This design was run with modified .lib files in place of the original ASAP7 PDK's. Gate delays, capacitances and power were changed (see the excerpt below), so these are not the results of the original ASAP7. The PDK's .lef, .gds and wire RC files are unchanged.

### src/rtl/dmem_arbiter_if.sv
// Purpose: bundles the CPU port, the loader/debug port, the data memory side and Busy.
// Latency: no logic here; the arbiter timing is documented in dmem_arbiter.
// Backpressure: req is held until gnt. The memory side has no stall, so there is no backpressure.
// Ports: C_* is the CPU requester and L_* is the loader/debug requester.
//        M_* is the synchronous-read data memory. Busy is the arbiter status.
// Modports: slave is the arbiter side; master is the requesters plus memory (environment) side.
interface dmem_arbiter_if #(
  parameter int AW = 8,
  parameter int DW = 16
);
  // CPU port
  logic          C_req;
  logic          C_wr;
  logic [AW-1:0] C_addr;
  logic [DW-1:0] C_wdata;
  logic          C_gnt;
  logic          C_rvalid;
  logic [DW-1:0] C_rdata;
  // Loader/debug port
  logic          L_req;
  logic          L_wr;
  logic [AW-1:0] L_addr;
  logic [DW-1:0] L_wdata;
  logic          L_gnt;
  logic          L_rvalid;
  logic [DW-1:0] L_rdata;
  // Memory side
  logic [AW-1:0] M_addr;
  logic          M_wr;
  logic [DW-1:0] M_wdata;
  logic [DW-1:0] M_rdata;
  // Status
  logic          Busy;

  modport slave (
    input  C_req, C_wr, C_addr, C_wdata,
    output C_gnt, C_rvalid, C_rdata,
    input  L_req, L_wr, L_addr, L_wdata,
    output L_gnt, L_rvalid, L_rdata,
    output M_addr, M_wr, M_wdata,
    input  M_rdata,
    output Busy
  );

  modport master (
    output C_req, C_wr, C_addr, C_wdata,
    input  C_gnt, C_rvalid, C_rdata,
    output L_req, L_wr, L_addr, L_wdata,
    input  L_gnt, L_rvalid, L_rdata,
    input  M_addr, M_wr, M_wdata,
    output M_rdata,
    input  Busy
  );
endinterface

### src/rtl/dmem_arbiter.sv
// Purpose: two-port (CPU and loader) round-robin arbiter in front of a synchronous-read data memory.
// Latency: a request sampled in IDLE at cycle T gives gnt and the memory write at T+1, and read rvalid at T+3.
// Backpressure: the arbiter samples requests only in IDLE. A requester holds req until it sees gnt.
// Ports: Clock and Reset (synchronous, active-high) are plain ports.
//        bus (dmem_arbiter_if.slave) carries the C_*, L_* and M_* signals and Busy.
module dmem_arbiter #(
  parameter int AW = 8,
  parameter int DW = 16
) (
  input  logic           Clock,
  input  logic           Reset,
  dmem_arbiter_if.slave  bus
);

  typedef enum logic [1:0] {IDLE, ACCESS, RDATA} state_t;

  state_t        state_q, state_d;
  logic          ptr_q;      // last served: 1 = L, 0 = C
  logic          id_q;       // current winner: 1 = L, 0 = C
  logic          wr_q;
  logic [AW-1:0] addr_q;
  logic [DW-1:0] wdata_q;
  logic          c_rvalid_q, l_rvalid_q;
  logic [DW-1:0] c_rdata_q, l_rdata_q;
  logic          win_l;
  logic          load;

  // L wins when it is the only requester, or on a tie when C was served last.
  always_comb begin
    state_d = state_q;
    load    = 1'b0;
    win_l   = bus.L_req & (~bus.C_req | ~ptr_q);
    case (state_q)
      IDLE: begin
        if (bus.C_req | bus.L_req) begin
          load    = 1'b1;
          state_d = ACCESS;
        end
      end
      ACCESS:  state_d = wr_q ? IDLE : RDATA;
      RDATA:   state_d = IDLE;
      default: state_d = IDLE;
    endcase
  end

  always_ff @(posedge Clock) begin
    if (Reset) begin
      state_q    <= IDLE;
      ptr_q      <= 1'b1;
      id_q       <= 1'b0;
      wr_q       <= 1'b0;
      addr_q     <= '0;
      wdata_q    <= '0;
      c_rvalid_q <= 1'b0;
      l_rvalid_q <= 1'b0;
      c_rdata_q  <= '0;
      l_rdata_q  <= '0;
    end else begin
      state_q <= state_d;
      if (load) begin
        id_q    <= win_l;
        ptr_q   <= win_l;
        wr_q    <= win_l ? bus.L_wr    : bus.C_wr;
        addr_q  <= win_l ? bus.L_addr  : bus.C_addr;
        wdata_q <= win_l ? bus.L_wdata : bus.C_wdata;
      end
      // Memory data is valid during RDATA; capture it into the winner's register only.
      c_rvalid_q <= (state_q == RDATA) & ~id_q;
      l_rvalid_q <= (state_q == RDATA) &  id_q;
      if (state_q == RDATA) begin
        if (id_q) l_rdata_q <= bus.M_rdata;
        else      c_rdata_q <= bus.M_rdata;
      end
    end
  end

  // The address and data registers double as the memory-side outputs. They hold outside ACCESS.
  assign bus.M_addr   = addr_q;
  assign bus.M_wdata  = wdata_q;
  assign bus.M_wr     = (state_q == ACCESS) & wr_q;
  assign bus.C_gnt    = (state_q == ACCESS) & ~id_q;
  assign bus.L_gnt    = (state_q == ACCESS) &  id_q;
  assign bus.C_rvalid = c_rvalid_q;
  assign bus.L_rvalid = l_rvalid_q;
  assign bus.C_rdata  = c_rdata_q;
  assign bus.L_rdata  = l_rdata_q;
  assign bus.Busy     = (state_q != IDLE);

endmodule

### src/flat_wrapper.sv
// flat-port wrapper written by rule: the top's interface ports become plain ports
module dmem_arbiter_flat 
#(
  parameter int AW = 8,
  parameter int DW = 16
)
  (Clock, Reset, bus_C_req, bus_C_wr, bus_C_addr, bus_C_wdata, bus_C_gnt, bus_C_rvalid, bus_C_rdata, bus_L_req, bus_L_wr, bus_L_addr, bus_L_wdata, bus_L_gnt, bus_L_rvalid, bus_L_rdata, bus_M_addr, bus_M_wr, bus_M_wdata, bus_M_rdata, bus_Busy);
  dmem_arbiter_if #(.AW(AW), .DW(DW)) bus_i ();
  input  logic Clock;
  input  logic Reset;
  input wire logic [$bits(bus_i.C_req)-1:0] bus_C_req;
  input wire logic [$bits(bus_i.C_wr)-1:0] bus_C_wr;
  input wire logic [$bits(bus_i.C_addr)-1:0] bus_C_addr;
  input wire logic [$bits(bus_i.C_wdata)-1:0] bus_C_wdata;
  output wire logic [$bits(bus_i.C_gnt)-1:0] bus_C_gnt;
  output wire logic [$bits(bus_i.C_rvalid)-1:0] bus_C_rvalid;
  output wire logic [$bits(bus_i.C_rdata)-1:0] bus_C_rdata;
  input wire logic [$bits(bus_i.L_req)-1:0] bus_L_req;
  input wire logic [$bits(bus_i.L_wr)-1:0] bus_L_wr;
  input wire logic [$bits(bus_i.L_addr)-1:0] bus_L_addr;
  input wire logic [$bits(bus_i.L_wdata)-1:0] bus_L_wdata;
  output wire logic [$bits(bus_i.L_gnt)-1:0] bus_L_gnt;
  output wire logic [$bits(bus_i.L_rvalid)-1:0] bus_L_rvalid;
  output wire logic [$bits(bus_i.L_rdata)-1:0] bus_L_rdata;
  output wire logic [$bits(bus_i.M_addr)-1:0] bus_M_addr;
  output wire logic [$bits(bus_i.M_wr)-1:0] bus_M_wr;
  output wire logic [$bits(bus_i.M_wdata)-1:0] bus_M_wdata;
  input wire logic [$bits(bus_i.M_rdata)-1:0] bus_M_rdata;
  output wire logic [$bits(bus_i.Busy)-1:0] bus_Busy;
  assign bus_i.C_req = bus_C_req;
  assign bus_i.C_wr = bus_C_wr;
  assign bus_i.C_addr = bus_C_addr;
  assign bus_i.C_wdata = bus_C_wdata;
  assign bus_C_gnt = bus_i.C_gnt;
  assign bus_C_rvalid = bus_i.C_rvalid;
  assign bus_C_rdata = bus_i.C_rdata;
  assign bus_i.L_req = bus_L_req;
  assign bus_i.L_wr = bus_L_wr;
  assign bus_i.L_addr = bus_L_addr;
  assign bus_i.L_wdata = bus_L_wdata;
  assign bus_L_gnt = bus_i.L_gnt;
  assign bus_L_rvalid = bus_i.L_rvalid;
  assign bus_L_rdata = bus_i.L_rdata;
  assign bus_M_addr = bus_i.M_addr;
  assign bus_M_wr = bus_i.M_wr;
  assign bus_M_wdata = bus_i.M_wdata;
  assign bus_i.M_rdata = bus_M_rdata;
  assign bus_Busy = bus_i.Busy;
  dmem_arbiter #(.AW(AW), .DW(DW)) u_core (.Clock(Clock), .Reset(Reset), .bus(bus_i));
endmodule
### config.mk
export PLATFORM = asap7
export DESIGN_NAME = dmem_arbiter_flat
export DESIGN_NICKNAME = d
export VERILOG_FILES = /design/src/rtl/dmem_arbiter_if.sv /design/src/rtl/dmem_arbiter.sv /design/src/flat_wrapper.sv
export SDC_FILE = /design/constraint.sdc
export NUM_CORES = 1
export LEC_CHECK = 0
export BUFFER_PORTS_ARGS = -buffer_cell BUFx4_ASAP7_75t_R
export CAP_MARGIN = 20
export CORE_MARGIN = 1
export CORE_UTILIZATION = 40
export CORNER = TC
export DETAILED_ROUTE_END_ITERATION = 10
export PLACE_DENSITY = 0.72
export SLEW_MARGIN = 20
export SYNTH_ARGS = -nofsm -noshare
export SYNTH_HDL_FRONTEND = slang
export SYNTH_SLANG_ARGS = --single-unit
export TC_NLDM_LIB_FILES = /design/modified/asap7sc7p5t_AO_RVT_TT_nldm_211120.lib /design/modified/asap7sc7p5t_INVBUF_RVT_TT_nldm_220122.lib /design/modified/asap7sc7p5t_OA_RVT_TT_nldm_211120.lib /design/modified/asap7sc7p5t_SIMPLE_RVT_TT_nldm_211120.lib /design/modified/asap7sc7p5t_SEQ_RVT_TT_nldm_220123.lib
### constraint.sdc
# times in ps, capacitances in fF
create_clock -name Clock -period 130 [get_ports Clock]
set_input_delay 13 -clock Clock [delete_from_list [all_inputs] [get_ports Clock]]
set_output_delay 13 -clock Clock [all_outputs]
set_load 1 [all_outputs]
### asap7_excerpts/config.mk
# Some lines of asap7/config.mk
# A value set with ?= is a default, which the design's own settings replace.
export DONT_USE_CELLS          = *x1p*_ASAP7* *xp*_ASAP7*
export DONT_USE_CELLS          += SDF* ICG*
export IO_PLACER_H             ?= M4
export IO_PLACER_V             ?= M5
export MIN_ROUTING_LAYER       ?= M2
export MIN_CLK_ROUTING_LAYER   ?= M4
export MAX_ROUTING_LAYER       ?= M7
### asap7_excerpts/tech.lef
# Some lines of asap7/lef/asap7_tech_1x_201209.lef
LAYER M2
  TYPE ROUTING ;
  DIRECTION HORIZONTAL ;
  WIDTH 0.018 ;
  PITCH 0.045 0.036 ;
END M2
LAYER M3
  TYPE ROUTING ;
  DIRECTION VERTICAL ;
  PITCH 0.036 ;
  WIDTH 0.018 ;
END M3
LAYER M4
  TYPE ROUTING ;
  DIRECTION HORIZONTAL ;
  PITCH 0.048 ;
  WIDTH 0.024 ;
END M4
LAYER M5
  TYPE ROUTING ;
  DIRECTION VERTICAL ;
  PITCH 0.048 ;
  WIDTH 0.024 ;
END M5
LAYER M6
  TYPE ROUTING ;
  DIRECTION HORIZONTAL ;
  PITCH 0.064 ;
  WIDTH 0.032 ;
END M6
LAYER M7
  TYPE ROUTING ;
  DIRECTION VERTICAL ;
  PITCH 0.064 ;
  WIDTH 0.032 ;
  TYPE ROUTING ;
  DIRECTION VERTICAL ;
END M7
# Some lines of asap7/lef/asap7sc7p5t_28_R_1x_220121a.lef
SITE asap7sc7p5t
  CLASS CORE ;
  SIZE 0.054 BY 0.270 ;
END asap7sc7p5t
### asap7_excerpts/setRC.tcl
# Some lines of asap7/setRC.tcl
# kohm/um and fF/um, for estimates until the routed wires are extracted.
set_layer_rc -layer M2 -resistance 4.62311E-02 -capacitance 1.84542E-01
set_layer_rc -layer M3 -resistance 3.63251E-02 -capacitance 1.53955E-01
set_layer_rc -layer M4 -resistance 2.03083E-02 -capacitance 1.89434E-01
set_layer_rc -layer M5 -resistance 1.93005E-02 -capacitance 1.71593E-01
set_layer_rc -layer M6 -resistance 1.18619E-02 -capacitance 1.76146E-01
set_layer_rc -layer M7 -resistance 1.25311E-02 -capacitance 1.47030E-01
set_wire_rc -signal -resistance 3.23151E-02 -capacitance 1.73323E-01
set_wire_rc -clock -resistance 5.13971E-02 -capacitance 1.44549E-01
### asap7_excerpts/modified/cells.lib
/* modified .lib (not the original values) */
/* Excerpt of the modified library that the flow read. It holds, for a selection of cell families,
   the type with the most total area after synthesis of the first run. It also covers part of the
   worst setup path after synthesis of the first run. Some of that path's arcs have their delay
   table, with only the index points near the path's slews and loads. Of an arc's conditions, only
   those that set its delay on the path are kept. The other tables are samples, cut to their first
   index points. All files have the units and conditions of the first. Everything else is left out.
   */
/* /design/modified/asap7sc7p5t_AO_RVT_TT_nldm_211120.lib (modified) */
library (asap7sc7p5t_AO_RVT_TT_nldm_211120) {
  delay_model : table_lookup;
  capacitive_load_unit (1,ff);
  leakage_power_unit : "1pW";
  time_unit : "1ps";
  voltage_unit : "1V";
  nom_voltage : 0.7;
  lu_table_template (delay_template_7x7_x1) {
    variable_1 : input_net_transition;
    variable_2 : total_output_net_capacitance;
  }
  cell (AO21x1_ASAP7_75t_R) {
    area : 0.08748;
    leakage_power () {
      value : 95.8531;
    }
    pin (Y) {
      direction : output;
      function : "(A1 * A2) + (B)";
      max_capacitance : 46.08;
      timing () {
        related_pin : "A1";
        timing_sense : positive_unate;
        timing_type : combinational;
        cell_rise (delay_template_7x7_x1) {
          index_1 ("5, 10");
          index_2 ("0.72, 1.44, 2.88");
          values ( \
            "10.7702, 12.8842, 16.7254", \
            "11.4859, 13.5988, 17.4365" \
          );
        }
      }
    }
    pin (A1) {
      direction : input;
      capacitance : 0.617188;
    }
    pin (A2) {
      direction : input;
      capacitance : 0.632722;
    }
    pin (B) {
      direction : input;
      capacitance : 0.633518;
    }
  }
}
/* /design/modified/asap7sc7p5t_INVBUF_RVT_TT_nldm_220122.lib (modified) */
library (asap7sc7p5t_INVBUF_RVT_TT_nldm_211120) {
  lu_table_template (delay_template_7x7_x1) {
    variable_1 : input_net_transition;
    variable_2 : total_output_net_capacitance;
  }
  cell (BUFx2_ASAP7_75t_R) {
    area : 0.0729;
    leakage_power () {
      value : 133.697;
    }
    pin (Y) {
      direction : output;
      function : "A";
      max_capacitance : 92.16;
    }
    pin (A) {
      direction : input;
      capacitance : 0.518251;
    }
  }
  cell (BUFx6f_ASAP7_75t_R) {
    area : 0.1458;
    pin (Y) {
      direction : output;
      function : "A";
      max_capacitance : 184.32;
      timing () {
        related_pin : "A";
        timing_sense : positive_unate;
        timing_type : combinational;
        cell_fall (delay_template_7x7_x1) {
          index_1 ("10, 20");
          index_2 ("5.76, 11.52");
          values ( \
            "15.5502, 18.4888", \
            "18.3135, 21.2524" \
          );
        }
      }
    }
    pin (A) {
      direction : input;
      capacitance : 1.16678;
    }
  }
  cell (INVx1_ASAP7_75t_R) {
    area : 0.04374;
    leakage_power () {
      value : 50.1356;
    }
    pin (Y) {
      direction : output;
      function : "!A";
      max_capacitance : 46.08;
    }
    pin (A) {
      direction : input;
      capacitance : 0.756312;
    }
  }
  cell (INVx2_ASAP7_75t_R) {
    area : 0.05832;
    pin (Y) {
      direction : output;
      function : "!A";
      max_capacitance : 92.16;
      timing () {
        related_pin : "A";
        timing_sense : negative_unate;
        timing_type : combinational;
        cell_fall (delay_template_7x7_x1) {
          index_1 ("10, 20");
          index_2 ("2.88, 5.76, 11.52");
          values ( \
            "8.36346, 12.3328, 20.3013", \
            "11.0308, 15.3907, 23.3147" \
          );
        }
      }
    }
    pin (A) {
      direction : input;
      capacitance : 1.45523;
    }
  }
}
/* /design/modified/asap7sc7p5t_OA_RVT_TT_nldm_211120.lib (modified) */
library (asap7sc7p5t_OA_RVT_TT_nldm_211120) {
  lu_table_template (delay_template_7x7_x1) {
    variable_1 : input_net_transition;
    variable_2 : total_output_net_capacitance;
  }
  power_lut_template (power_template_7x7_x1) {
    variable_1 : input_transition_time;
    variable_2 : total_output_net_capacitance;
  }
  cell (OA211x2_ASAP7_75t_R) {
    area : 0.11664;
    leakage_power () {
      value : 212.318;
    }
    pin (Y) {
      direction : output;
      function : "(A1 * B * C) + (A2 * B * C)";
      max_capacitance : 92.16;
      timing () {
        related_pin : "B";
        timing_sense : positive_unate;
        timing_type : combinational;
        when : "(A1 * !A2 * C)";
        cell_rise (delay_template_7x7_x1) {
          index_1 ("10, 20");
          index_2 ("1.44, 2.88");
          values ( \
            "17.1774, 19.704", \
            "18.6364, 21.1618" \
          );
        }
      }
      internal_power () {
        related_pin : "C";
        when : "(!A1 * A2 * B)";
        rise_power (power_template_7x7_x1) {
          index_1 ("5, 10, 20");
          index_2 ("1.44, 2.88");
          values ( \
            "0.233537, 0.241208", \
            "0.231091, 0.238935", \
            "0.229349, 0.236591" \
          );
        }
      }
    }
    pin (A1) {
      direction : input;
      capacitance : 0.556425;
    }
    pin (A2) {
      direction : input;
      capacitance : 0.589275;
    }
    pin (B) {
      direction : input;
      capacitance : 0.448946;
    }
    pin (C) {
      direction : input;
      capacitance : 0.461078;
    }
  }
}
/* /design/modified/asap7sc7p5t_SIMPLE_RVT_TT_nldm_211120.lib (modified) */
library (asap7sc7p5t_SIMPLE_RVT_TT_nldm_211120) {
  lu_table_template (delay_template_7x7_x1) {
    variable_1 : input_net_transition;
    variable_2 : total_output_net_capacitance;
  }
  power_lut_template (power_template_7x7_x1) {
    variable_1 : input_transition_time;
    variable_2 : total_output_net_capacitance;
  }
  cell (AND2x2_ASAP7_75t_R) {
    area : 0.08748;
    leakage_power () {
      value : 197.718;
    }
    pin (Y) {
      direction : output;
      function : "(A * B)";
      max_capacitance : 92.16;
      timing () {
        related_pin : "A";
        timing_sense : positive_unate;
        timing_type : combinational;
        cell_rise (delay_template_7x7_x1) {
          index_1 ("5, 10");
          index_2 ("1.44, 2.88");
          values ( \
            "11.3805, 13.4791", \
            "12.0899, 14.1822" \
          );
        }
      }
    }
    pin (A) {
      direction : input;
      capacitance : 0.45916;
    }
    pin (B) {
      direction : input;
      capacitance : 0.500006;
    }
  }
  cell (NAND2x1_ASAP7_75t_R) {
    area : 0.08748;
    leakage_power () {
      value : 120.431;
    }
    pin (Y) {
      direction : output;
      function : "(!A) + (!B)";
      max_capacitance : 46.08;
      timing () {
        related_pin : "B";
        timing_sense : negative_unate;
        timing_type : combinational;
        cell_rise (delay_template_7x7_x1) {
          index_1 ("10, 20");
          index_2 ("0.72, 1.44, 2.88");
          values ( \
            "9.1458, 11.8517, 17.1381", \
            "11.9776, 15.1019, 20.3864" \
          );
        }
      }
      internal_power () {
        related_pin : "B";
        rise_power (power_template_7x7_x1) {
          index_1 ("5, 10, 20");
          index_2 ("0.72, 1.44, 2.88");
          values ( \
            "0.180322, 0.187495, 0.193305", \
            "0.173228, 0.178848, 0.185349", \
            "0.166211, 0.170487, 0.176964" \
          );
        }
      }
    }
    pin (A) {
      direction : input;
      capacitance : 1.33675;
    }
    pin (B) {
      direction : input;
      capacitance : 1.33695;
    }
  }
  cell (NOR2x1_ASAP7_75t_R) {
    area : 0.08748;
    leakage_power () {
      value : 122.274;
    }
    pin (Y) {
      direction : output;
      function : "(!A * !B)";
      max_capacitance : 46.08;
      timing () {
        related_pin : "A";
        timing_sense : negative_unate;
        timing_type : combinational;
        cell_rise (delay_template_7x7_x1) {
          index_1 ("5, 10, 20");
          index_2 ("0.72, 1.44");
          values ( \
            "6.45732, 8.40936", \
            "7.50346, 9.4709", \
            "9.16443, 11.3537" \
          );
        }
      }
    }
    pin (A) {
      direction : input;
      capacitance : 1.15156;
    }
    pin (B) {
      direction : input;
      capacitance : 1.16976;
    }
  }
  cell (OR3x1_ASAP7_75t_R) {
    area : 0.08748;
    leakage_power () {
      value : 115.58;
    }
    pin (Y) {
      direction : output;
      function : "(A) + (B) + (C)";
      max_capacitance : 46.08;
      timing () {
        related_pin : "A";
        timing_sense : positive_unate;
        timing_type : combinational;
        cell_fall (delay_template_7x7_x1) {
          index_1 ("10, 20, 40");
          index_2 ("0.72, 1.44");
          values ( \
            "20.0892, 22.786", \
            "22.2419, 24.9322", \
            "26.3461, 29.0971" \
          );
        }
      }
    }
    pin (A) {
      direction : input;
      capacitance : 0.567849;
    }
    pin (B) {
      direction : input;
      capacitance : 0.53094;
    }
    pin (C) {
      direction : input;
      capacitance : 0.531214;
    }
  }
}
/* /design/modified/asap7sc7p5t_SEQ_RVT_TT_nldm_220123.lib (modified) */
library (asap7sc7p5t_SEQ_RVT_TT_nldm_220123) {
  lu_table_template (delay_template_7x7) {
    variable_1 : input_net_transition;
    variable_2 : total_output_net_capacitance;
  }
  power_lut_template (passive_power_template_7x1) {
    variable_1 : input_transition_time;
  }
  cell (DFFHQNx1_ASAP7_75t_R) {
    area : 0.2916;
    leakage_power () {
      value : 287.171;
    }
    pin (QN) {
      direction : output;
      function : "IQN";
      max_capacitance : 46.08;
      timing () {
        related_pin : "CLK";
        timing_sense : non_unate;
        timing_type : rising_edge;
        cell_rise (delay_template_7x7) {
          index_1 ("5, 10");
          index_2 ("1.44, 2.88");
          values ( \
            "27.9496, 32.2352", \
            "28.8844, 33.171" \
          );
        }
      }
    }
    pin (CLK) {
      direction : input;
      capacitance : 0.598167;
      internal_power () {
        when : "(!D * !QN)";
        fall_power (passive_power_template_7x1) {
          index_1 ("5, 10");
          values ( \
            "0.797633, 0.792863" \
          );
        }
      }
    }
    pin (D) {
      direction : input;
      capacitance : 0.704116;
    }
    ff (IQN,IQNN) {
      clocked_on : "CLK";
      next_state : "!D";
    }
  }
}
The following results are with the modified .lib, not the original.
The excerpt's cells in the synthesized netlist of the first run
{ "synth_cell_usage": {"columns": ["cell", "count", "total_area_um2"], "rows": [
  ["DFFHQNx1", 63, 18.371],
  ["OA211x2", 57, 6.648],
  ["NAND2x1", 57, 4.986],
  ["INVx1", 63, 2.756],
  ["AND2x2", 27, 2.362],
  ["AO21x1", 25, 2.187],
  ["BUFx2", 12, 0.875],
  ["BUFx6f", 3, 0.437],
  ["NOR2x1", 3, 0.262],
  ["OR3x1", 2, 0.175],
  ["INVx2", 2, 0.117],
  ["other types (8)", 19, 2.187],
  ["total", 333, 41.363]
]} }

Slew, load and delay along the worst setup path after synthesis of the first run
OpenSTA, ideal clock, no wires.
{ "synth_launch": {"kind": "reg-to-reg", "launch_clk_at_ps": 0.0} }
{ "synth_path_arcs": {"columns": ["cell", "arc", "edge_in_out", "in_slew_ps", "fanout", "output_load_fF", "arc_delay_ps", "t_out_ps"], "rows": [
  ["DFFHQNx1", "CLK to QN", "rise to rise", 0.0, 3, 2.47, 30.1, 30.1],
  ["INVx2", "A to Y", "rise to fall", 18.2, 6, 3.38, 11.3, 41.4],
  ["OR3x1", "A to Y", "fall to fall", 12.8, 1, 0.61, 20.3, 61.6],
  ["BUFx3", "A to Y", "fall to fall", 8.5, 6, 8.06, 20.6, 82.3],
  ["BUFx6f", "A to Y", "fall to fall", 17.5, 10, 8.14, 18.8, 101.1],
  ["NAND2x1", "B to Y", "fall to rise", 10.9, 1, 0.45, 8.4, 109.5],
  ["OA211x2", "B to Y", "rise to rise", 11.3, 1, 0.70, 16.1, 125.6]
]} }
{ "synth_capture": {"arrival_ps": 125.6, "t_required_ps": 122.2, "path_slack_ps": -3.3} }

The following results are with the modified .lib, not the original.
==> run metrics, run 1 <==
1st-pass router iterations=4; r2r setup slk=-24 ps; Final setup viols=66; Tot GR Track Use=9.18%; slowest library cell on the worst path=DFFHQNx1; commonest non-fill, non-tap cell in the layout=BUFx2; vias=4038; XOR/XNOR Fraction of Synth Area=0%; Compound-Gate Fraction of Synth Area=22.8%; Max-Cap Viols=0; Lkg Pwr=92.0 nW; highest net fanout along the worst path=12; Mapped Avg Cell Area=0.124 sq um; Skew-Pair Late Insertion Delay=53 ps; I/O Buffers=131; clock root buffer=BUFx2; Hold Crit Endpoint=u_core.bus.M_wdata[10]$_SDFFE_PP0P_; area of the core=101 sq um; r2r startpoint=u_core.state_q[0]$_SDFFE_PP0P_; CTS tree=done; Cell Pwr Density=28300 nW/um^2; Placement Setup Slack=-0.783 ps; wirelength, routed=1.19 mm; WHS=7.82 ps; Hold Path Class=input port to flip-flop; share of layout cells above drive strength 1=66.8%; Arrival @ worst endpoint=198 ps; Initial Utilization=41.0%; Final Cell Area=74.8 sq um; post-route ant nets=0; DRC=0; synthesized flop and latch total=63; vias in the first global route=3835; critical path capture point type=flip-flop; run status=finished with violations; overall power=2.12 mW; placed inst area=56.4 sq um; detailed-routing wirelength on M2=414 um; Syn Inst Count=333; slowest stage delay, CP=37 ps; hold_sp=bus_C_wdata[10]; Main synth FF type=DFFHQNx1; Final Hold Viols=0; HPWL after detailed placement=701 um; H-tree depth=3; final core occ=74.1%; Post-synth ARST share=0%; Net Count, Synth=403; die area=148 sq um; failing checks=negative setup slack; main combinational cell family by area after synthesis=compound AO/OA/AOI/OAI gates; Layout Area Growth over Synthesis=80.8%; Congestion Overflow GR=0; final setup margin=-24.4 ps; Tmin final=154 ps; post-synthesis simple-gate area fraction=19.7%; fin. max-slew vios=0; M3 WL=571 um; Clock transition at path regs=38 ps; DRT iter0 DRCs=80; Bufs on Longest Clock Path=2; Max IR drop VDD=13200 uV; Worst Path Required=174 ps; kind of critical path=flip-flop to flip-flop; drt via density=5.74; # clock sinks=63; Worst Reg-to-Reg Cells=6; # diodes=0; routed length per instance=1.69 um; crit-path cells=INVx2 > BUFx3 > OR3x2 > BUFx6f > NAND2x1 > OA211x2; Max Clock Skew=6.47 ps; Die Y=12.2 um; Slew @ Worst Pin=51.8 ps; Fmax=6480 MHz; most frequent cells in the layout=95 x BUFx2, 80 x BUFx4, 63 x DFFHQNx1, 62 x INVx1; Die X=12.2 um; register area share after synthesis=44.4%; Highest Signal Layer=M5; Synth Cell Area=41.4 sq um; adder-cell share of the synthesized area=0%; CP startpoint=u_core.state_q[0]$_SDFFE_PP0P_; Period Utilization, post-route=119%; unrepaired setup endpoints after global routing=yes; pin count of the biggest net entering global routing=42; FP Rows=37; first-pass GRT wire length=1.77 mm; Critical R2R Capture=u_core.bus.L_rdata[15]$_SDFFE_PP0P_; Yosys Warn Count=1; Netlist cell types=19; worst hold path depth=4; Critical Path Source Type=flip-flop; Slew Limit Headroom=83.8%; routability congestion estimate=0.545; Net count, final=695; CTS buffer count=9; I/O pins=132; M4 WL post-DR=150 um
-- cells by family after synthesis --
| logic type | Yosys count |
|---|---|
| compound gates | 87 |
| buf+inv | 90 |
| flops | 63 |
| simple gates | 93 |
-- synthesized netlist by cell type, types with 3 or more instances --
cell      instances  area share (%)
AND3x1            3            0.63
OA211x2          57              16
AND2x2           27             5.7
NOR2x1            3            0.63
INVx1            63             6.7
BUFx6f            3             1.1
BUFx3             8             1.7
AO21x1           25             5.3
NAND2x1          57              12
BUFx2            12             2.1
DFFHQNx1         63              44
-- through the flow --
step	setup TNS, ps	cells
2_1_floorplan	0	333
4_1_cts	-1023	662
5_1_grt	-1446	704
3_5_place_dp	-3.08	530
6_report	-1137	704
3_3_place_gp	0	530
-- critical path, delay by kind of cell (launching register included) --
family / cells / cell delay (ps)
compound gates: 1 / 16
buf+inv: 3 / 45
flops: 1 / 37
simple gates: 2 / 44
-- where the power goes --
part / leakage (nW) / internal (mW) / switching (mW)
registers: 17.6 / 0.877 / 0.0302
clock network: 2.71 / 0.289 / 0.299
logic: 71.7 / 0.419 / 0.204
-- area by class of cell --
class	count	area, sq um
repair buffers	306	31.0
fillers	456	26.1
flip-flops and latches	63	18.4
multi-input cells	180	18.3
inverters	65	2.90
well taps	74	2.16
clock buffers	11	1.53
clock inverters	5	0.554
-- sequential cells by signal, summed over array words and instances, names as in the netlist --
name and count:
u_core.ptr_q 1, u_core.wr_q 1, u_core.bus.C_rvalid 1, u_core.bus.M_wdata 16
u_core.id_q 1, u_core.bus.C_rdata 16, u_core.state_q 2, u_core.bus.M_addr 8
u_core.bus.L_rvalid 1, u_core.bus.L_rdata 16
-- per-layer routing --
metal  global-route usage (%)  up-vias
M7                          0        -
M6                          0        0
M5                       3.51        0
M4                       5.67       66
M3                       17.6      254
M2                       18.6     2067
M1                          -     1651
-- worst max path at each step --
stage	end	slack (ps)	cells after the start
floorplan	u_core.bus.C_rdata[12]$_SDFFE_PP0P_	0.01	6
global placement	u_core.bus.M_wdata[0]$_SDFFE_PP0P_	1	5
detailed placement	u_core.bus.C_rdata[6]$_SDFFE_PP0P_	-0.8	5
CTS	bus_L_gnt	-25	4
global route	bus_L_gnt	-31	4
finish	u_core.bus.L_rdata[15]$_SDFFE_PP0P_	-24	6
-- repair_timing --
action	CTS	global route
gates cloned	11	0
setup buffers	21	42
resized for setup	59	55
endpoints found under the setup margin	67	122
hold buffers	84	2
pin swaps	4	9
endpoints found under the hold margin	61	2
No activity file was read; power rests on OpenSTA's default activity.
==> run 2, diff against run 1 <==
==> constraint.sdc (replaced) <==
# times in ps, capacitances in fF
create_clock -name Clock -period 130 [get_ports Clock]
set_input_delay 19.5 -clock Clock [delete_from_list [all_inputs] [get_ports Clock]]
set_output_delay 19.5 -clock Clock [all_outputs]
set_load 1 [all_outputs]
The following results are with the modified .lib, not the original.
==> run 2 against run 1 <==
The flow still finishes with violations (negative setup slack). Clock skew decreased by 1.6 ps. Final cell count decreased by 6.4%. Sequential power hardly changed. Routed wire length shrank 10%. Utilization down 4.1 points. Design area fell by 5.5%. Register-to-register slack about the same. Power shrank 3.3%. Critical endpoint is now bus_L_gnt. Highest routed layer unchanged.
==> run metrics, run 2 (synthesis gave the netlist of run 1 again) <==
commonest non-fill, non-tap cell in the layout=BUFx3; Cell Pwr Density=29000 nW/um^2 (+2.4%); CTS tree=done; FF/Latch Area=18.4 sq um (unchanged); die area=148 sq um (unchanged); Placement Setup Slack=-0.0994 ps (+0.683 ps); Multi-input gate area=18.0 sq um (-1.6%); Sequential Power Share=44.2% (+1.4 points); # diodes=0 (unchanged); Arrival @ worst endpoint=135 ps (-63 ps); final setup margin=-25.0 ps (-0.609 ps); I/O Buffers=131 (unchanged); most frequent cells in the layout=72 x BUFx3, 69 x BUFx4, 63 x DFFHQNx1, 61 x INVx1, 59 x BUFx4f; Slew @ Worst Pin=41.1 ps (-10.7 ps); unrepaired setup endpoints after global routing=yes; DRC=0 (unchanged); H-tree depth=3 (unchanged); highest net fanout along the worst path=3 (-9); Tot GR Track Use=8.62% (-0.56 points); Max Clock Skew=4.84 ps (-1.64 ps); Layout Area Growth over Synthesis=70.8%; setup TNS=-1168 ps (-30.5 ps); internal power=1.55 mW (-2.0%); area of the core=101 sq um (unchanged); non-filler instance count after layout=659 (-6.4%); vias in the first global route=3799 (-0.94%); Clock transition at path regs=35 ps (-3 ps); slowest library cell on the worst path=DFFHQNx1; pin count of the biggest net entering global routing=19 (-55%); DRT iter0 DRCs=62 (-23%); Skew-Pair Late Insertion Delay=49 ps (-4 ps); NetSw=0.495 mW (-7.2%); Fill cells=503 (+10%); share of layout cells above drive strength 1=63.6% (-3.2 points); combinational share of power=28.6% (-0.8 points); clock root buffer=BUFx2; Hold Path Class=input port to flip-flop; CTS buffer count=9 (unchanged); I/O pins=132 (unchanged); crit-path cells=INVx2 > BUFx3 > AND3x4 > BUFx6f; fin. max-slew vios=0 (unchanged); post-route ant nets=0 (unchanged); routability congestion estimate=0.535 (-1.8%); Bufs on Longest Clock Path=2 (unchanged); HPWL after detailed placement=712 um (+1.6%); drt via density=5.69 (-0.71%); vias=3753 (-7.1%); first-pass GRT wire length=1.68 mm (-5.2%); Switching Fraction=24.2% (-1.0 points); critical path capture point type=primary output; Initial Utilization=41.0% (unchanged); run status=finished with violations; Lkg Pwr=87.6 nW (-4.8%); Max IR drop VDD=13300 uV (+1.1%); r2r setup slk=-23 ps (about the same); Net count, final=650 (-6.5%); Top delay family on crit path=flip-flops; Die Y=12.2 um (unchanged); slowest stage delay, CP=37 ps (about the same); kind of critical path=flip-flop to primary output; Tmin final=155 ps (+0.609 ps); failing checks=negative setup slack; wirelength, routed=1.07 mm (-10%); Final Hold Viols=0 (unchanged); # clock sinks=63 (unchanged); Congestion Overflow GR=0 (unchanged); Fmax=6450 MHz (-0.39%); Slew Limit Headroom=87.2% (+3.3 points); Worst Path Required=111 ps (-63 ps); Max-Cap Viols=0 (unchanged); crit path buf inv count=3 (unchanged); FP Rows=37 (unchanged); routed length per instance=1.62 um (-4.0%); Die X=12.2 um (unchanged); 1st-pass router iterations=3 (-1); Period Utilization, post-route=119% (+0.47 points); Critical Path Source Type=flip-flop; Final setup viols=65 (-1.5%); clock power share=27.2% (-0.6 points); overall power=2.05 mW (-3.3%); dpl cells=533 (+0.57%)
## run 2: power by group through the flow
stage	clock network [mW]	logic, mW	registers, mW
2_1_floorplan	0	0.235	0.948
4_1_cts	0.560	0.554	0.906
6_report	0.557	0.585	0.906
3_5_place_dp	0	0.409	0.951
3_3_place_gp	0	0.407	0.951
5_1_grt	0.576	0.607	0.908
## run 2: worst paths after layout
check,endpoint,from,cells after the start
worst min register to register,u_core.state_q[1]$_SDFFE_PP0P_,u_core.wr_q$_SDFFE_PP0P_,1
worst min-delay path,u_core.bus.M_addr[3]$_SDFFE_PP0P_,bus_L_addr[3],3
worst max-delay path,bus_L_gnt,u_core.id_q$_SDFFE_PP0P_,4
worst max register to register,u_core.bus.M_wdata[14]$_SDFFE_PP0P_,u_core.state_q[0]$_SDFFE_PP0P_,7
## run 2: timing repair
action | in CTS | in global routing
hold buffers | 18 | 9
endpoints found under the setup margin | 108 | 123
endpoints found under the hold margin | 36 | 9
gates resized for setup | 73 | 36
pin swaps | 2 | 1
setup buffers | 58 | 14
gates cloned | 11 | 0
## run 2: worst reg2reg max path: stages, from the launching register on
cell and delay, ps:
DFFHQNx1 36, AND2x2 16, BUFx6f 13, OAI21x1 13, BUFx6f 20, BUFx10 19, AO21x1 15, OA211x2 19
## run 2: layer usage
metal	GRT usage, %	wire, um
M3	16.3	486
M4	5.29	133
M7	0	0
M6	0	0
M5	3.21	47
M2	17.8	401
## run 2: cell type report
class	count	area share [%]
Inverter	65	4.13
Tap cell	74	3.05
Multi-Input combinational cell	180	25.5
Timing Repair Buffer	261	38.5
Clock buffer	11	2.17
Sequential cell	63	26.0
Clock inverter	5	0.619
## run 2: stage by stage
stage | hold slack, ps | instance area [sq um] | utilization, %
finish | 5.02 | 70.7 | 70.0
global route | 0.207 | 70.7 | 70.0
CTS | 2.87 | 68.0 | 67.4
detailed placement | 34.3 | 56.7 | 56.3
global placement | 34.4 | 56.7 | 56.3
floorplan | 31.7 | 41.5 | -
==> run 3, diff against run 2 <==
- CORE_MARGIN: 1 -> 1.5
- CORE_UTILIZATION: 40 -> 30
- PLACE_DENSITY: 0.72 -> 0.58
The following results are with the modified .lib, not the original.
==> run 3 against run 2 <==
The run still ends with negative setup slack unresolved. Clock skew is 1.8 ps lower. Combinational power is 12% lower. Sequential cell count stayed put. Fmax is 4.1% higher. First-iteration DRC count is 11% higher.
==> run metrics, run 3 (synthesis gave the netlist of run 1 again) <==
Skew-Pair Late Insertion Delay=47 ps (-2 ps); DRT iter0 DRCs=69 (+11%); drt via density=5.66 (-0.68%); Slew @ Worst Pin=36.3 ps (-4.78 ps); clock power share=22.6% (-4.6 points); # diodes=0 (unchanged); Tot GR Track Use=6.05% (-2.6 points); final core occ=48.4% (-22 points); final setup margin=-18.9 ps (+6.11 ps); hold_sp=Reset; kind of critical path=flip-flop to primary output; routability congestion estimate=0.525 (-1.9%); Clock transition at path regs=17 ps (-18 ps); I/O Buffers=131 (unchanged); combinational share of power=27.8% (-0.8 points); NetSw=0.425 mW (-14%); failing checks=negative setup slack; Die Y=14.7 um (+21%); FF/Latch Area=18.4 sq um (unchanged); Hold Path Class=input port to flip-flop; Fill cells=690 (+37%); vias in the first global route=3296 (-13%); CTS buffer count=9 (unchanged); critical path capture point type=primary output; Max IR drop VDD=9540 uV (-28%); fin. max-slew vios=0 (unchanged); first-pass GRT wire length=1.66 mm (-1.2%); Max-Cap Viols=0 (unchanged); post-route ant nets=0 (unchanged); Layout Area Growth over Synthesis=59.1%; I/O pins=132 (unchanged); commonest non-fill, non-tap cell in the layout=BUFx4; Max Clock Skew=3.07 ps (-1.77 ps); Congestion Overflow GR=0 (unchanged); Worst Reg-to-Reg Cells=6 (-1); Cell Pwr Density=28000 nW/um^2 (-3.3%); Fmax=6720 MHz (+4.1%); most frequent cells in the layout=122 x BUFx4, 63 x INVx1, 63 x DFFHQNx1, 57 x OA211x2, 56 x NAND2x1; Final Hold Viols=0 (unchanged); r2r setup slk=-16 ps (+8 ps); Lkg Pwr=79.4 nW (-9.4%); Sequential Power Share=49.6% (+5.4 points); Critical Path Source Type=flip-flop; pin count of the biggest net entering global routing=33 (+14); CTS tree=done; HPWL after detailed placement=788 um (+11%); 1st-pass router iterations=2 (-1); Final setup viols=61 (-6.2%); Initial Utilization=30.4% (-11 points); dpl cells=544 (+2.1%); routed length per instance=1.74 um (+7.4%); Worst Path Required=111 ps (about the same); # clock sinks=63 (unchanged); wirelength, routed=1.10 mm (+2.8%); vias=3569 (-4.9%); clock root buffer=BUFx4; internal power=1.42 mW (-8.6%); Bufs on Longest Clock Path=2 (unchanged); FP Rows=43 (+16%); H-tree depth=3 (unchanged); area of the core=136 sq um (+35%); die area=217 sq um (+47%); DRC=0 (unchanged); Slew Limit Headroom=88.7% (+1.5 points); unrepaired setup endpoints after global routing=yes; Arrival @ worst endpoint=129 ps (-6 ps); Switching Fraction=23.0% (-1.1 points); Multi-input gate area=17.8 sq um (-1.3%); run status=finished with violations; non-filler instance count after layout=631 (-4.2%); Hold Crit Endpoint=u_core.bus.L_rvalid$_SDFF_PP0_; Tmin final=149 ps (-6.11 ps); share of layout cells above drive strength 1=60.2% (-3.4 points); r2r startpoint=u_core.state_q[0]$_SDFFE_PP0P_; Net count, final=612 (-5.8%); Period Utilization, post-route=115% (-4.7 points); Die X=14.7 um (+21%); worst hold path depth=3 (unchanged); highest net fanout along the worst path=4 (+1); Critical R2R Capture=u_core.bus.C_rdata[3]$_SDFFE_PP0P_
run 3: cell types whose count changed in the layout (fill, tap and decap cells not counted), moves of 8 or more:
| cell | delta |
|---|---|
| BUFx2 | -18 |
| BUFx4f | -44 |
| BUFx3 | -18 |
| BUFx6f | -8 |
| BUFx4 | +53 |
run 3: worst max-delay path by stage:
stage | from | end | slack [ps] | cells past startpoint
after global routing | u_core.state_q[0]$_SDFFE_PP0P_ | bus_M_wr | -25 | 4
after detailed placement | u_core.state_q[1]$_SDFFE_PP0P_ | u_core.bus.M_wdata[2]$_SDFFE_PP0P_ | -4 | 5
after CTS | u_core.state_q[0]$_SDFFE_PP0P_ | bus_L_gnt | -21 | 4
after floorplan | u_core.state_q[0]$_SDFFE_PP0P_ | u_core.bus.C_rdata[12]$_SDFFE_PP0P_ | 0.01 | 6
after global placement | u_core.state_q[1]$_SDFFE_PP0P_ | u_core.bus.M_wdata[2]$_SDFFE_PP0P_ | -2 | 5
final | u_core.state_q[0]$_SDFFE_PP0P_ | bus_M_wr | -19 | 4
run 3: worst max-delay path: stages, from the launching register on:
cell and delay [ps]:
DFFHQNx1 33, INVx2 10, BUFx6f 13, AND3x1 15
BUFx6f 12
run 3: power groups by stage:
stage	clock network, mW	logic, mW	registers (mW)
floorplan	0	0.235	0.948
global placement	0	0.408	0.951
detailed placement	0	0.409	0.951
CTS	0.424	0.452	0.923
global route	0.441	0.536	0.916
finish	0.416	0.512	0.915
run 3: per-layer routing:
layer  global-route usage (%)  vias to the layer above  wire length (um)
M1                          -                     1483                 -
M2                       13.1                     1783               423
M3                       9.82                      246               443
M4                       5.00                       57               183
M5                       2.24                        0                48
M6                          0                        0                 0
M7                          0                        -                 0
run 3: final cells by class:
| cell class | count | area share (%) |
|---|---|---|
| Multi-Input combinational cell | 180 | 27.0 |
| Timing Repair Buffer | 223 | 34.9 |
| Tap cell | 86 | 3.81 |
| Clock inverter | 2 | 0.177 |
| Inverter | 65 | 4.36 |
| Clock buffer | 12 | 1.79 |
| Sequential cell | 63 | 27.9 |
run 3: repair_timing:
item	CTS	global route
setup buffers	6	43
resized for setup	23	21
pin swaps	0	2
hold endpoints to repair	27	4
cloned	6	1
hold buffers	15	2
endpoints found under the setup margin	57	120
run 3: stage by stage:
step	hold WS (ps)	TNS, ps	setup slack, ps	instance area, sq um	power [mW]
6_report	3.92	-659	-18.9	65.8	1.84
5_1_grt	1.48	-978	-25.3	65.8	1.89
4_1_cts	0.141	-617	-20.9	61.1	1.80
3_5_place_dp	36.1	-41.6	-3.62	56.9	1.36
3_3_place_gp	35.1	-15.4	-1.97	56.9	1.36
2_1_floorplan	31.7	0	0.0126	41.5	1.18
